<file path="config.mk">
export PLATFORM = asap7
export DESIGN_NAME = axis_stream_catenate
export DESIGN_NICKNAME = d
export VERILOG_FILES = /design/src/rtl/axis_stream_pkg.sv /design/src/rtl/axis_reg_slice.sv /design/src/rtl/axis_stream_catenate.sv
export SDC_FILE = /design/constraint.sdc
export NUM_CORES = 1
export LEC_CHECK = 0
export ABC_AREA = 1
export BUFFER_PORTS_ARGS = -buffer_cell BUFx4_ASAP7_75t_R
export CAP_MARGIN = 20
export CORE_ASPECT_RATIO = 1.5
export CORE_MARGIN = 1
export CORE_UTILIZATION = 28
export CORNER = BC
export DETAILED_ROUTE_END_ITERATION = 8
export PLACE_DENSITY = 0.79
export SLEW_MARGIN = 0
export SYNTH_ARGS = -nofsm -noshare
export SYNTH_HDL_FRONTEND = slang
export SYNTH_HIERARCHICAL = 1
export SYNTH_MINIMUM_KEEP_SIZE = 0
export SYNTH_SLANG_ARGS = --single-unit
</file>
<file path="constraint.sdc">
# times in ps, capacitances in fF
create_clock -name aclk -period 127 [get_ports aclk]
set_clock_uncertainty 15 [all_clocks]
set_input_delay 6.35 -clock aclk [delete_from_list [all_inputs] [get_ports aclk]]
set_output_delay 6.35 -clock aclk [all_outputs]
set_load 1 [all_outputs]
</file>
<file path="src/rtl/axis_stream_pkg.sv">
// Shared types and helpers for the AXI4-Stream concatenator and its output slice.
// Beat payload is width-generic, so it is provided as a macro taking the byte count.
`ifndef AXIS_STREAM_BEAT_T
`define AXIS_STREAM_BEAT_T(NB) struct packed { logic [(NB)*8-1:0] data; logic last; }
`endif

package axis_stream_pkg;

    // Select-register width; never zero even for a degenerate single-entry range.
    function automatic int unsigned clog2_min1(input int unsigned n);
        return (n < 2) ? 1 : $clog2(n);
    endfunction

endpackage

</file>
<file path="src/rtl/axis_reg_slice.sv">
// Two-entry skid buffer: registered data/valid/last toward the sink and a
// registered "not full" ready toward the source, sustaining one beat per cycle.
module axis_reg_slice #(
    parameter int unsigned N = 4
) (
    input  logic           clk_i,
    input  logic           reset_i,
    input  logic [N*8-1:0] s_data_i,
    input  logic           s_last_i,
    input  logic           s_valid_i,
    output logic           s_ready_o,
    output logic [N*8-1:0] m_data_o,
    output logic           m_last_o,
    output logic           m_valid_o,
    input  logic           m_ready_i
);

    typedef `AXIS_STREAM_BEAT_T(N) beat_t;

    beat_t main_q, main_d, skid_q, skid_d, in_beat;
    logic  main_vld_q, main_vld_d, skid_vld_q, skid_vld_d;
    logic  s_fire, m_fire;

    // Skid fills only when the output register is held by a stalled sink.
    always_comb begin
        main_d       = main_q;
        skid_d       = skid_q;
        main_vld_d   = main_vld_q;
        skid_vld_d   = skid_vld_q;
        in_beat.data = s_data_i;
        in_beat.last = s_last_i;
        s_fire       = s_valid_i & ~skid_vld_q;
        m_fire       = main_vld_q & m_ready_i;
        if (m_fire || !main_vld_q) begin
            if (skid_vld_q) begin
                main_d     = skid_q;
                main_vld_d = 1'b1;
                skid_vld_d = 1'b0;
            end else begin
                main_d     = in_beat;
                main_vld_d = s_fire;
            end
        end else if (s_fire) begin
            skid_d     = in_beat;
            skid_vld_d = 1'b1;
        end
    end

    always_ff @(posedge clk_i) begin
        if (reset_i) begin
            main_vld_q <= 1'b0;
            skid_vld_q <= 1'b0;
        end else begin
            main_vld_q <= main_vld_d;
            skid_vld_q <= skid_vld_d;
        end
    end

    always_ff @(posedge clk_i) begin
        main_q <= main_d;
        skid_q <= skid_d;
    end

    assign s_ready_o = ~skid_vld_q;
    assign m_data_o  = main_q.data;
    assign m_last_o  = main_q.last;
    assign m_valid_o = main_vld_q;

endmodule

</file>
<file path="src/rtl/axis_stream_catenate.sv">
// Concatenates one packet from each of S AXI4-Stream inputs, in index order, into one output packet.
// Define AXIS_STREAM_CATENATE_REG_OUT_EN to register the output through a skid slice (1-cycle latency).
module axis_stream_catenate
    import axis_stream_pkg::*;
#(
    parameter int unsigned N = 4,
    parameter int unsigned S = 2
) (
    input  logic             aclk,
    input  logic             reset,
    input  logic [S*N*8-1:0] axis_in_tdata,
    input  logic [S-1:0]     axis_in_tvalid,
    input  logic [S-1:0]     axis_in_tlast,
    output logic [S-1:0]     axis_in_tready,
    output logic [N*8-1:0]   axis_out_tdata,
    output logic             axis_out_tvalid,
    output logic             axis_out_tlast,
    input  logic             axis_out_tready
);

    localparam int unsigned   DW       = N * 8;
    localparam int unsigned   SW       = clog2_min1(S);
    localparam logic [SW-1:0] SEL_LAST = SW'(S - 1);

    logic [SW-1:0] sel_q, sel_d;
    logic [DW-1:0] mux_data;
    logic          mux_valid, mux_last, mux_last_in, mux_ready, accept;

    // Input mux; ready is a function of sel and downstream ready only, never of tvalid.
    always_comb begin
        mux_data       = '0;
        mux_valid      = 1'b0;
        mux_last_in    = 1'b0;
        axis_in_tready = '0;
        for (int unsigned i = 0; i < S; i++) begin
            if (sel_q == SW'(i)) begin
                mux_data          = axis_in_tdata[i*DW +: DW];
                mux_valid         = axis_in_tvalid[i] & ~reset;
                mux_last_in       = axis_in_tlast[i];
                axis_in_tready[i] = mux_ready & ~reset;
            end
        end
        // Only the final input's tlast terminates the merged packet.
        mux_last = mux_last_in & (sel_q == SEL_LAST);
    end

    always_comb begin
        sel_d  = sel_q;
        accept = mux_valid & mux_ready;
        if (accept && mux_last_in) begin
            sel_d = (sel_q == SEL_LAST) ? '0 : sel_q + 1'b1;
        end
    end

    always_ff @(posedge aclk) begin
        if (reset) begin
            sel_q <= '0;
        end else begin
            sel_q <= sel_d;
        end
    end

`ifdef AXIS_STREAM_CATENATE_REG_OUT_EN
    logic slice_valid;

    axis_reg_slice #(.N(N)) u_out_slice (
        .clk_i     (aclk),
        .reset_i   (reset),
        .s_data_i  (mux_data),
        .s_last_i  (mux_last),
        .s_valid_i (mux_valid),
        .s_ready_o (mux_ready),
        .m_data_o  (axis_out_tdata),
        .m_last_o  (axis_out_tlast),
        .m_valid_o (slice_valid),
        .m_ready_i (axis_out_tready)
    );

    assign axis_out_tvalid = slice_valid & ~reset;
`else
    assign mux_ready       = axis_out_tready;
    assign axis_out_tdata  = mux_data;
    assign axis_out_tvalid = mux_valid;
    assign axis_out_tlast  = mux_last;
`endif

endmodule

</file>
==> results of run 1 <==
==> layout make-up <==
type,instances,area [µm²]
Tap cell,48,1.40
Timing Repair Buffer,114,11.7
Fill cell,177,7.93
Inverter,6,0.292
Multi-Input combinational cell,80,7.42
Sequential cell,1,0.306
==> cells in the mapped netlist (all sizes together) <==
cell    count
OAI21       3
NOR2        3
AOI21       3
AND3        2
INV         6
AND2       32
AO21       32
NAND2       3
BUF         7
OR2         1
DFFHQN      1
NAND3       1
==> report_power, final <==
part | switching [µW] | internal, µW
Combinational | 62.7 | 166
Clock | 0 | 0
Sequential | 0.975 | 13.1
==> cell families after synthesis <==
family / Yosys count / synth area share
flops: 1 / 0.0337
simple gates: 42 / 0.447
buf+inv: 13 / 0.115
compound gates: 38 / 0.405
==> repair_timing <==
action	in CTS	in global routing
endpoints found under the setup margin	36	36
cloned	1	0
gates resized for setup	2	0
==> worst min path at each step <==
stage / start / end / cells after the start
global route: reset / sel_q / 2
detailed placement: reset / sel_q / 2
floorplan: reset / sel_q / 1
CTS: reset / sel_q / 2
finish: reset / sel_q / 2
global placement: reset / sel_q / 2
==> metal layers <==
metal | share of wire | up-vias
M7 | 0 | -
M6 | 0 | 0
M5 | 0.13 | 0
M4 | 0.12 | 52
M3 | 0.43 | 115
M2 | 0.32 | 562
M1 | - | 524
==> metrics by stage <==
stage	utilization	setup slack [ps]	hold WS, ps	instance area [µm²]
4_1_cts	0.727	-18.9	6.22	21.1
6_report	0.727	-19.7	6.33	21.1
3_5_place_dp	0.723	-20.9	4.75	21.0
3_3_place_gp	0.723	-19.7	4.63	21.0
2_1_floorplan	-	-11.9	-13.9	8.75
5_1_grt	0.727	-22.9	7.06	21.1
==> results.sh, run 1 <==
export IMPL_hold_class="input pin to flop"
export IMPL_post_cts_setup_buffers=0
export IMPL_startpoint="sel_q"
export IMPL_hpwlAfterDp_um=360
export IMPL_fin_ws_ps=-19.7
export IMPL_crit_cells=4
export IMPL_critPathRequiredTime_ps=106
export IMPL_hold_violations=0
export IMPL_crit_chain="BUFx3, AND2x2, AO21x1, BUFx4"
export IMPL_rsz0062_at_grt="true"
export IMPL_path_max_fanout=10
export IMPL_drive_above_1_share=0.761
export IMPL_drt_pass1_iter_count=2
export IMPL_wl_m4_um=47
export IMPL_synth_area_um2=8.65
export IMPL_grt_max_degree=20
export IMPL_pin_count=107
export IMPL_fmax_mhz=6820
export IMPL_synth_top_area_share=0.324
export IMPL_wl_per_cell_um=1.55
export IMPL_grt_pass1_vias=1361
export IMPL_r2r_end="sel_q"
export IMPL_rr_startpoint="sel_q"
export IMPL_grt_usage=0.0804
export IMPL_syn_inst=94
export IMPL_largest_register="sel_q"
export IMPL_die_x_um=6.54
export IMPL_fin_setup_tns_ps=-609
export IMPL_relSlewSlack=0.909
export IMPL_power_uw=243
export IMPL_final_cell_mix="106 x BUFx4, 32 x AND2x2, 32 x AO21x1, 5 x BUFx3, 4 x INVx1"
export IMPL_finalMaxSlewViolations=0
export IMPL_cp_end_kind="output pin"
export IMPL_reg2reg_depth=5
export IMPL_grt_pass1_wl_um=603
export IMPL_reg_largest_list="sel_q (1)"
export IMPL_yosys_area_top_type="AND2x2"
export IMPL_drt_iter0_markers=9
export IMPL_wl_m2_um=122
export IMPL_start_util=0.298
export IMPL_power_per_cell_area_nw_per_um2=11500
export IMPL_antennaDiodeCount=0
export IMPL_slowest_delay_ps=49
export IMPL_violations="negative setup slack"
export IMPL_avgSynthCellArea_um2=0.0920
export IMPL_vdd_drop_max_uv=3320
export IMPL_largest_reg_flops=1
export IMPL_fp_dieH_um=8.81
export IMPL_dieArea_um2=57.6
export IMPL_avgViaCountPerCell=5.03
export IMPL_final_common_cell="BUFx4"
export IMPL_clock_latency_ps=0.05
export IMPL_path_delay_family="flip-flops"
export IMPL_syn_nets=165
export IMPL_layoutNonFillerInstCount=249
export IMPL_grt_overflow=0
export IMPL_area_growth_pct=144
export IMPL_cts_clk_slew_worst_paths_ps=0.2
export IMPL_dpl_cell_count=248
export IMPL_drtAntennaViolNets=0
export IMPL_routed_wl_m3_um=167
export IMPL_fin_crit_sh=1.16
export IMPL_grt_use_m3=0.159
export IMPL_rows=24
export IMPL_cp_endpoint="axis_out_tdata[16]"
export IMPL_nets=274
export IMPL_ys_ff_latch=1
export IMPL_power_leakage_uw=0.0156
export IMPL_m2_usage=0.148
export IMPL_dr_total_vias=1253
export IMPL_outcome="finished, violations left"
export IMPL_min_period_ps=147
export IMPL_drc=0
export IMPL_ys_seq_area_frac=0.0337
export IMPL_grtUsagem4=0.0349
export IMPL_cts_hold_buf=0
export IMPL_grt_busiest_layer="M3"
export IMPL_startpoint_type="flop"
export IMPL_place_congestion=0.512
export IMPL_cap_violations=0
export IMPL_wl_um=387
export IMPL_r2r_slack_ps=-17
export IMPL_criticalPathCategory="flop to output pin"
export IMPL_critPathArrivalTime_ps=125
export IMPL_path_buf_inv=2
export IMPL_slowest_stage="DFFHQNx2"
export IMPL_core_area_um2=29.0
export IMPL_tightest_slew_ps=29.0
export IMPL_synthTopCellsByArea="AND2x2 32%, AO21x1 32%, AOI21x1 4.0%, OAI21x1 4.0%, DFFHQNx1 3.4%"
export IMPL_yosysUniqueCellTypes=17
export IMPL_io_buffers=106
export IMPL_finalSetupViolCount=36
export IMPL_ys_warn_count=32
No activity file was read; power rests on OpenSTA's default activity.
==> inputs of run 2 (changes only) <==
--- a/config.mk
+++ b/config.mk
@@ -20,3 +20,4 @@
 export SYNTH_HIERARCHICAL = 1
 export SYNTH_MINIMUM_KEEP_SIZE = 0
 export SYNTH_SLANG_ARGS = --single-unit
+export TNS_END_PERCENT = 30
==> run 2 against run 1 <==
The flow still finishes with violations (negative setup slack). Critical path depth unchanged. Via count is 0.24% higher. Utilization is 0.80 points higher. Fmax fell by 1.4%. Sequential power is essentially flat. First-iteration DRC count rose to 2.6 times the previous value. Register-to-register slack worse by 3 ps. Global-route usage down 0.099 points. Wire length rose by 0.78%. Cell count stayed put. Hold slack better by 0.47 ps.
==> results.sh, run 2 (same netlist as run 1, synthesis figures left out) <==
export IMPL_outcome="finished, violations left"
export IMPL_violations="negative setup slack"
export IMPL_power_leakage_uw=0.0159
export IMPL_dpl_cell_count=248
export IMPL_post_cts_setup_buffers=0
export IMPL_r2r_slack_ps=-19
export IMPL_power_frac_clock=0
export IMPL_die_x_um=6.54
export IMPL_cts_hold_buf=0
export IMPL_reg_largest_list="sel_q (1)"
export IMPL_wl_um=390
export IMPL_rows=24
export IMPL_hpwlAfterDp_um=356
export IMPL_dr_total_vias=1256
export IMPL_wl_per_cell_um=1.57
export IMPL_min_period_ps=149
export IMPL_rsz0062_at_grt="true"
export IMPL_p_seq_frac=0.058
export IMPL_clock_latency_ps=0.05
export IMPL_avgViaCountPerCell=5.04
export IMPL_fin_ws_ps=-21.7
export IMPL_io_buffers=106
export IMPL_internal_power_uw=182
export IMPL_dieArea_um2=57.6
export IMPL_pin_count=107
export IMPL_cts_clk_slew_worst_paths_ps=0.2
export IMPL_swShare=0.262
export IMPL_power_per_cell_area_nw_per_um2=11500
export IMPL_core_area_um2=29.0
export IMPL_crit_chain="BUFx6f, AND2x2, AO21x1, BUFx4"
export IMPL_nets=274
export IMPL_fin_crit_sh=1.17
export IMPL_startpoint_type="flop"
export IMPL_fmax_mhz=6720
export IMPL_final_util=0.735
export IMPL_drt_iter0_markers=23
export IMPL_rr_startpoint="sel_q"
export IMPL_final_cell_mix="103 x BUFx4, 32 x AO21x1, 31 x AND2x2, 5 x BUFx6f, 4 x INVx1"
export IMPL_startpoint="sel_q"
export IMPL_place_congestion=0.512
export IMPL_cap_violations=0
export IMPL_min_delay_start="reset"
export IMPL_drt_pass1_iter_count=2
export IMPL_slowest_delay_ps=49
export IMPL_drtAntennaViolNets=0
export IMPL_vdd_drop_max_uv=2600
export IMPL_antennaDiodeCount=0
export IMPL_drc=0
export IMPL_critPathArrivalTime_ps=127
export IMPL_path_max_fanout=20
export IMPL_grt_pass1_wl_um=593
export IMPL_start_util=0.298
export IMPL_drive_above_1_share=0.761
export IMPL_cp_end_kind="output pin"
export IMPL_tightest_slew_ps=30.4
export IMPL_worstHoldPathCells=2
export IMPL_slowest_stage="DFFHQNx2"
export IMPL_grt_max_degree=21
export IMPL_reg2reg_depth=6
export IMPL_largest_reg_flops=1
export IMPL_fin_setup_tns_ps=-665
export IMPL_pre_cts_slack_ps=-21.2
export IMPL_hold_class="input pin to flop"
export IMPL_finalSetupViolCount=36
export IMPL_layoutNonFillerInstCount=249
export IMPL_comb_power_share=0.942
export IMPL_final_common_cell="BUFx4"
export IMPL_criticalPathCategory="flop to output pin"
export IMPL_grt_usage=0.0795
export IMPL_hold_violations=0
export IMPL_fp_dieH_um=8.81
export IMPL_critPathRequiredTime_ps=106
export IMPL_largest_register="sel_q"
export IMPL_relSlewSlack=0.905
export IMPL_finalMaxSlewViolations=0
export IMPL_area_growth_pct=147
export IMPL_grt_overflow=0
export IMPL_p_sw_uw=64.5
export IMPL_grt_pass1_vias=1296
run 2: worst max-delay path, delay by kind of cell, from the launching register on:
kind                   cells  cell delay [ps]
buffers and inverters      2               41
and+or+nand+nor            1               18
AOI/OAI and AO/OA          1               15
DFF                        1               49
run 2: metal layers:
layer	global-route usage	vias to the layer above	routed length [µm]
M7	0	-	0
M6	0	0	0
M5	0.0477	0	48
M4	0.0431	48	52
M3	0.169	109	177
M2	0.125	575	111
M1	-	524	-
run 2: layout make-up:
cell class / count / area (µm²)
timing repair buffer: 114 / 11.9
tap: 48 / 1.40
sequential: 1 / 0.306
fill: 189 / 7.70
inverter: 6 / 0.306
multi-input combinational: 80 / 7.48
run 2: worst paths after layout:
path / to
worst max-delay path: axis_out_tdata[10]
worst min-delay path: sel_q
worst max register to register: sel_q
worst min register to register: sel_q
run 2: per-stage QoR:
stage	total power [µW]	hold slack (ps)	instance area (µm²)
CTS	247	6.67	21.3
detailed placement	244	5.18	21.1
global route	254	7.55	21.3
finish	246	6.81	21.3
global placement	242	4.26	21.1
floorplan	101	-13.9	8.72
run 2: repair_timing:
| action | CTS | global route |
|---|---|---|
| gates resized for setup | 7 | 2 |
| endpoints found under the setup margin | 36 | 36 |
| pin swaps | 2 | 0 |
| cloned | 1 | 0 |
run 2: power by group through the flow:
stage | Combinational (µW) | Sequential [µW] | Clock, µW
global route | 239 | 14.2 | 0
CTS | 233 | 14.2 | 0
finish | 232 | 14.2 | 0
global placement | 228 | 13.7 | 0
floorplan | 87.4 | 13.7 | 0
detailed placement | 230 | 13.7 | 0
==> inputs of run 3 (changes only) <==
--- a/config.mk
+++ b/config.mk
@@ -6,6 +6,7 @@
 export NUM_CORES = 1
 export LEC_CHECK = 0
 export ABC_AREA = 1
+export ABC_CLOCK_PERIOD_IN_PS = 127
 export BUFFER_PORTS_ARGS = -buffer_cell BUFx4_ASAP7_75t_R
 export CAP_MARGIN = 20
 export CORE_ASPECT_RATIO = 1.5
==> constraint.sdc (replaced) <==
# times in ps, capacitances in fF
create_clock -name aclk -period 127 [get_ports aclk]
set_clock_uncertainty 15 [all_clocks]
set_input_delay 25.4 -clock aclk [delete_from_list [all_inputs] [get_ports aclk]]
set_output_delay 25.4 -clock aclk [all_outputs]
set_load 1 [all_outputs]
==> run 3 against run 2 <==
The flow still finishes with violations (negative setup slack). Sequential share of layout area is essentially flat. Wire length decreased by 0.26%. Utilization up 0.80 points. Combinational power is essentially flat. Sequential cell count stayed put. Critical path type unchanged. Critical endpoint is now axis_out_tdata[29].
==> results.sh, run 3 (same netlist as run 1, synthesis figures left out) <==
export IMPL_multi_input_area_um2=7.48
export IMPL_grtUsagem4=0.0409
export IMPL_nets=276
export IMPL_rows=24
export IMPL_n_fill_cell=185
export IMPL_drtAntennaViolNets=0
export IMPL_drt_iter0_markers=6
export IMPL_drc=0
export IMPL_largest_reg_flops=1
export IMPL_fin_setup_tns_ps=-1226
export IMPL_avgViaCountPerCell=5.05
export IMPL_power_leakage_uw=0.0162
export IMPL_hold_violations=0
export IMPL_path_max_fanout=14
export IMPL_die_x_um=6.54
export IMPL_outcome="finished, violations left"
export IMPL_cts_clk_slew_worst_paths_ps=0.2
export IMPL_io_buffers=106
export IMPL_criticalPathCategory="flop to output pin"
export IMPL_power_per_cell_area_nw_per_um2=11500
export IMPL_start_util=0.298
export IMPL_hold_class="input pin to flop"
export IMPL_grt_overflow=0
export IMPL_m2_usage=0.138
export IMPL_violations="negative setup slack"
export IMPL_fmax_mhz=6090
export IMPL_seq_area_um2=0.306
export IMPL_pre_cts_slack_ps=-36.8
export IMPL_grt_busiest_layer="M3"
export IMPL_grt_pass1_vias=1360
export IMPL_place_congestion=0.560
export IMPL_grt_use_m3=0.163
export IMPL_area_growth_pct=150
export IMPL_core_area_um2=29.0
export IMPL_final_common_cell="BUFx4"
export IMPL_finalSetupViolCount=37
export IMPL_finalMaxSlewViolations=0
export IMPL_tightest_slew_ps=28.2
export IMPL_min_period_ps=164
export IMPL_grt_pass1_wl_um=607
export IMPL_fin_crit_sh=1.29
export IMPL_dieArea_um2=57.6
export IMPL_fp_dieH_um=8.81
export IMPL_critPathArrivalTime_ps=124
export IMPL_drt_pass1_iter_count=2
export IMPL_dr_total_vias=1267
export IMPL_cts_hold_buf=0
export IMPL_cap_violations=0
export IMPL_grt_max_degree=23
export IMPL_critPathRequiredTime_ps=87
export IMPL_vdd_drop_max_uv=3050
export IMPL_startpoint_type="flop"
export IMPL_power_uw=248
export IMPL_fin_ws_ps=-37.2
export IMPL_final_cell_mix="97 x BUFx4, 32 x AO21x1, 31 x AND2x2, 9 x BUFx4f"
export IMPL_hpwlAfterDp_um=364
export IMPL_cp_end_kind="output pin"
export IMPL_wl_um=389
export IMPL_grt_usage=0.0811
export IMPL_drive_above_1_share=0.759
export IMPL_wl_per_cell_um=1.55
export IMPL_largest_register="sel_q"
export IMPL_antennaDiodeCount=0
export IMPL_reg_largest_list="sel_q (1)"
export IMPL_pin_count=107
export IMPL_relSlewSlack=0.912
export IMPL_clock_latency_ps=0.07
export IMPL_rsz0062_at_grt="true"
[run 3: cell count changes in the layout (fill, tap and decap cells not counted)]
cell and change:
NOR2x2 +1, BUFx4f +6, INVx3 -1, NAND2x2 -1, BUFx3 +2, NAND2x1 +1
INVx1 +1, NOR2x1 -1, BUFx4 -6
[run 3: timing repair]
item / CTS / global route
resized for setup: 7 / 8
endpoints found under the setup margin: 37 / 37
gates cloned: 0 / 0
pin swaps: 1 / 8
setup buffers: 1 / 2
[run 3: metrics by stage]
step                      hold WS [ps]  instance area, µm²  utilization  cells
after floorplan                   5.13                8.76            -     94
after global placement            34.9                20.9        0.721    248
after detailed placement          35.5                20.9        0.721    248
after CTS                         36.9                21.2        0.731    249
after global routing              38.2                21.6        0.743    251
final                             36.8                21.6        0.743    251
[run 3: report_power, final]
part	switching, µW	internal (µW)
registers	0.912	13.1
clock network	0	0
logic	64.6	170
total	65.5	183
[run 3: path summary, 6_finish.rpt]
path	from	to	slack [ps]	cells past startpoint
setup / recovery	sel_q	axis_out_tdata[29]	-37	4
hold / removal	reset	sel_q	37	3
hold reg to reg	sel_q	sel_q	65	4
setup reg to reg	sel_q	sel_q	-28	6
[run 3: per-layer routing]
metal  vias up  wire, µm
M7           -         0
M6           0         0
M5           0        50
M4          53        52
M3         115       172
M2         571       112
M1         528         -
[run 3: worst max-delay path, stage by stage (launching register included)]
cell and delay [ps]:
DFFHQNx2 48, BUFx6f 21, AND2x2 18, AO21x1 15, BUFx4 18
[run 3: cell type report]
type,count,area share
Multi-Input combinational cell,80,0.347
Timing Repair Buffer,116,0.561
Inverter,6,0.0128
Sequential cell,1,0.0142
Tap cell,48,0.0649
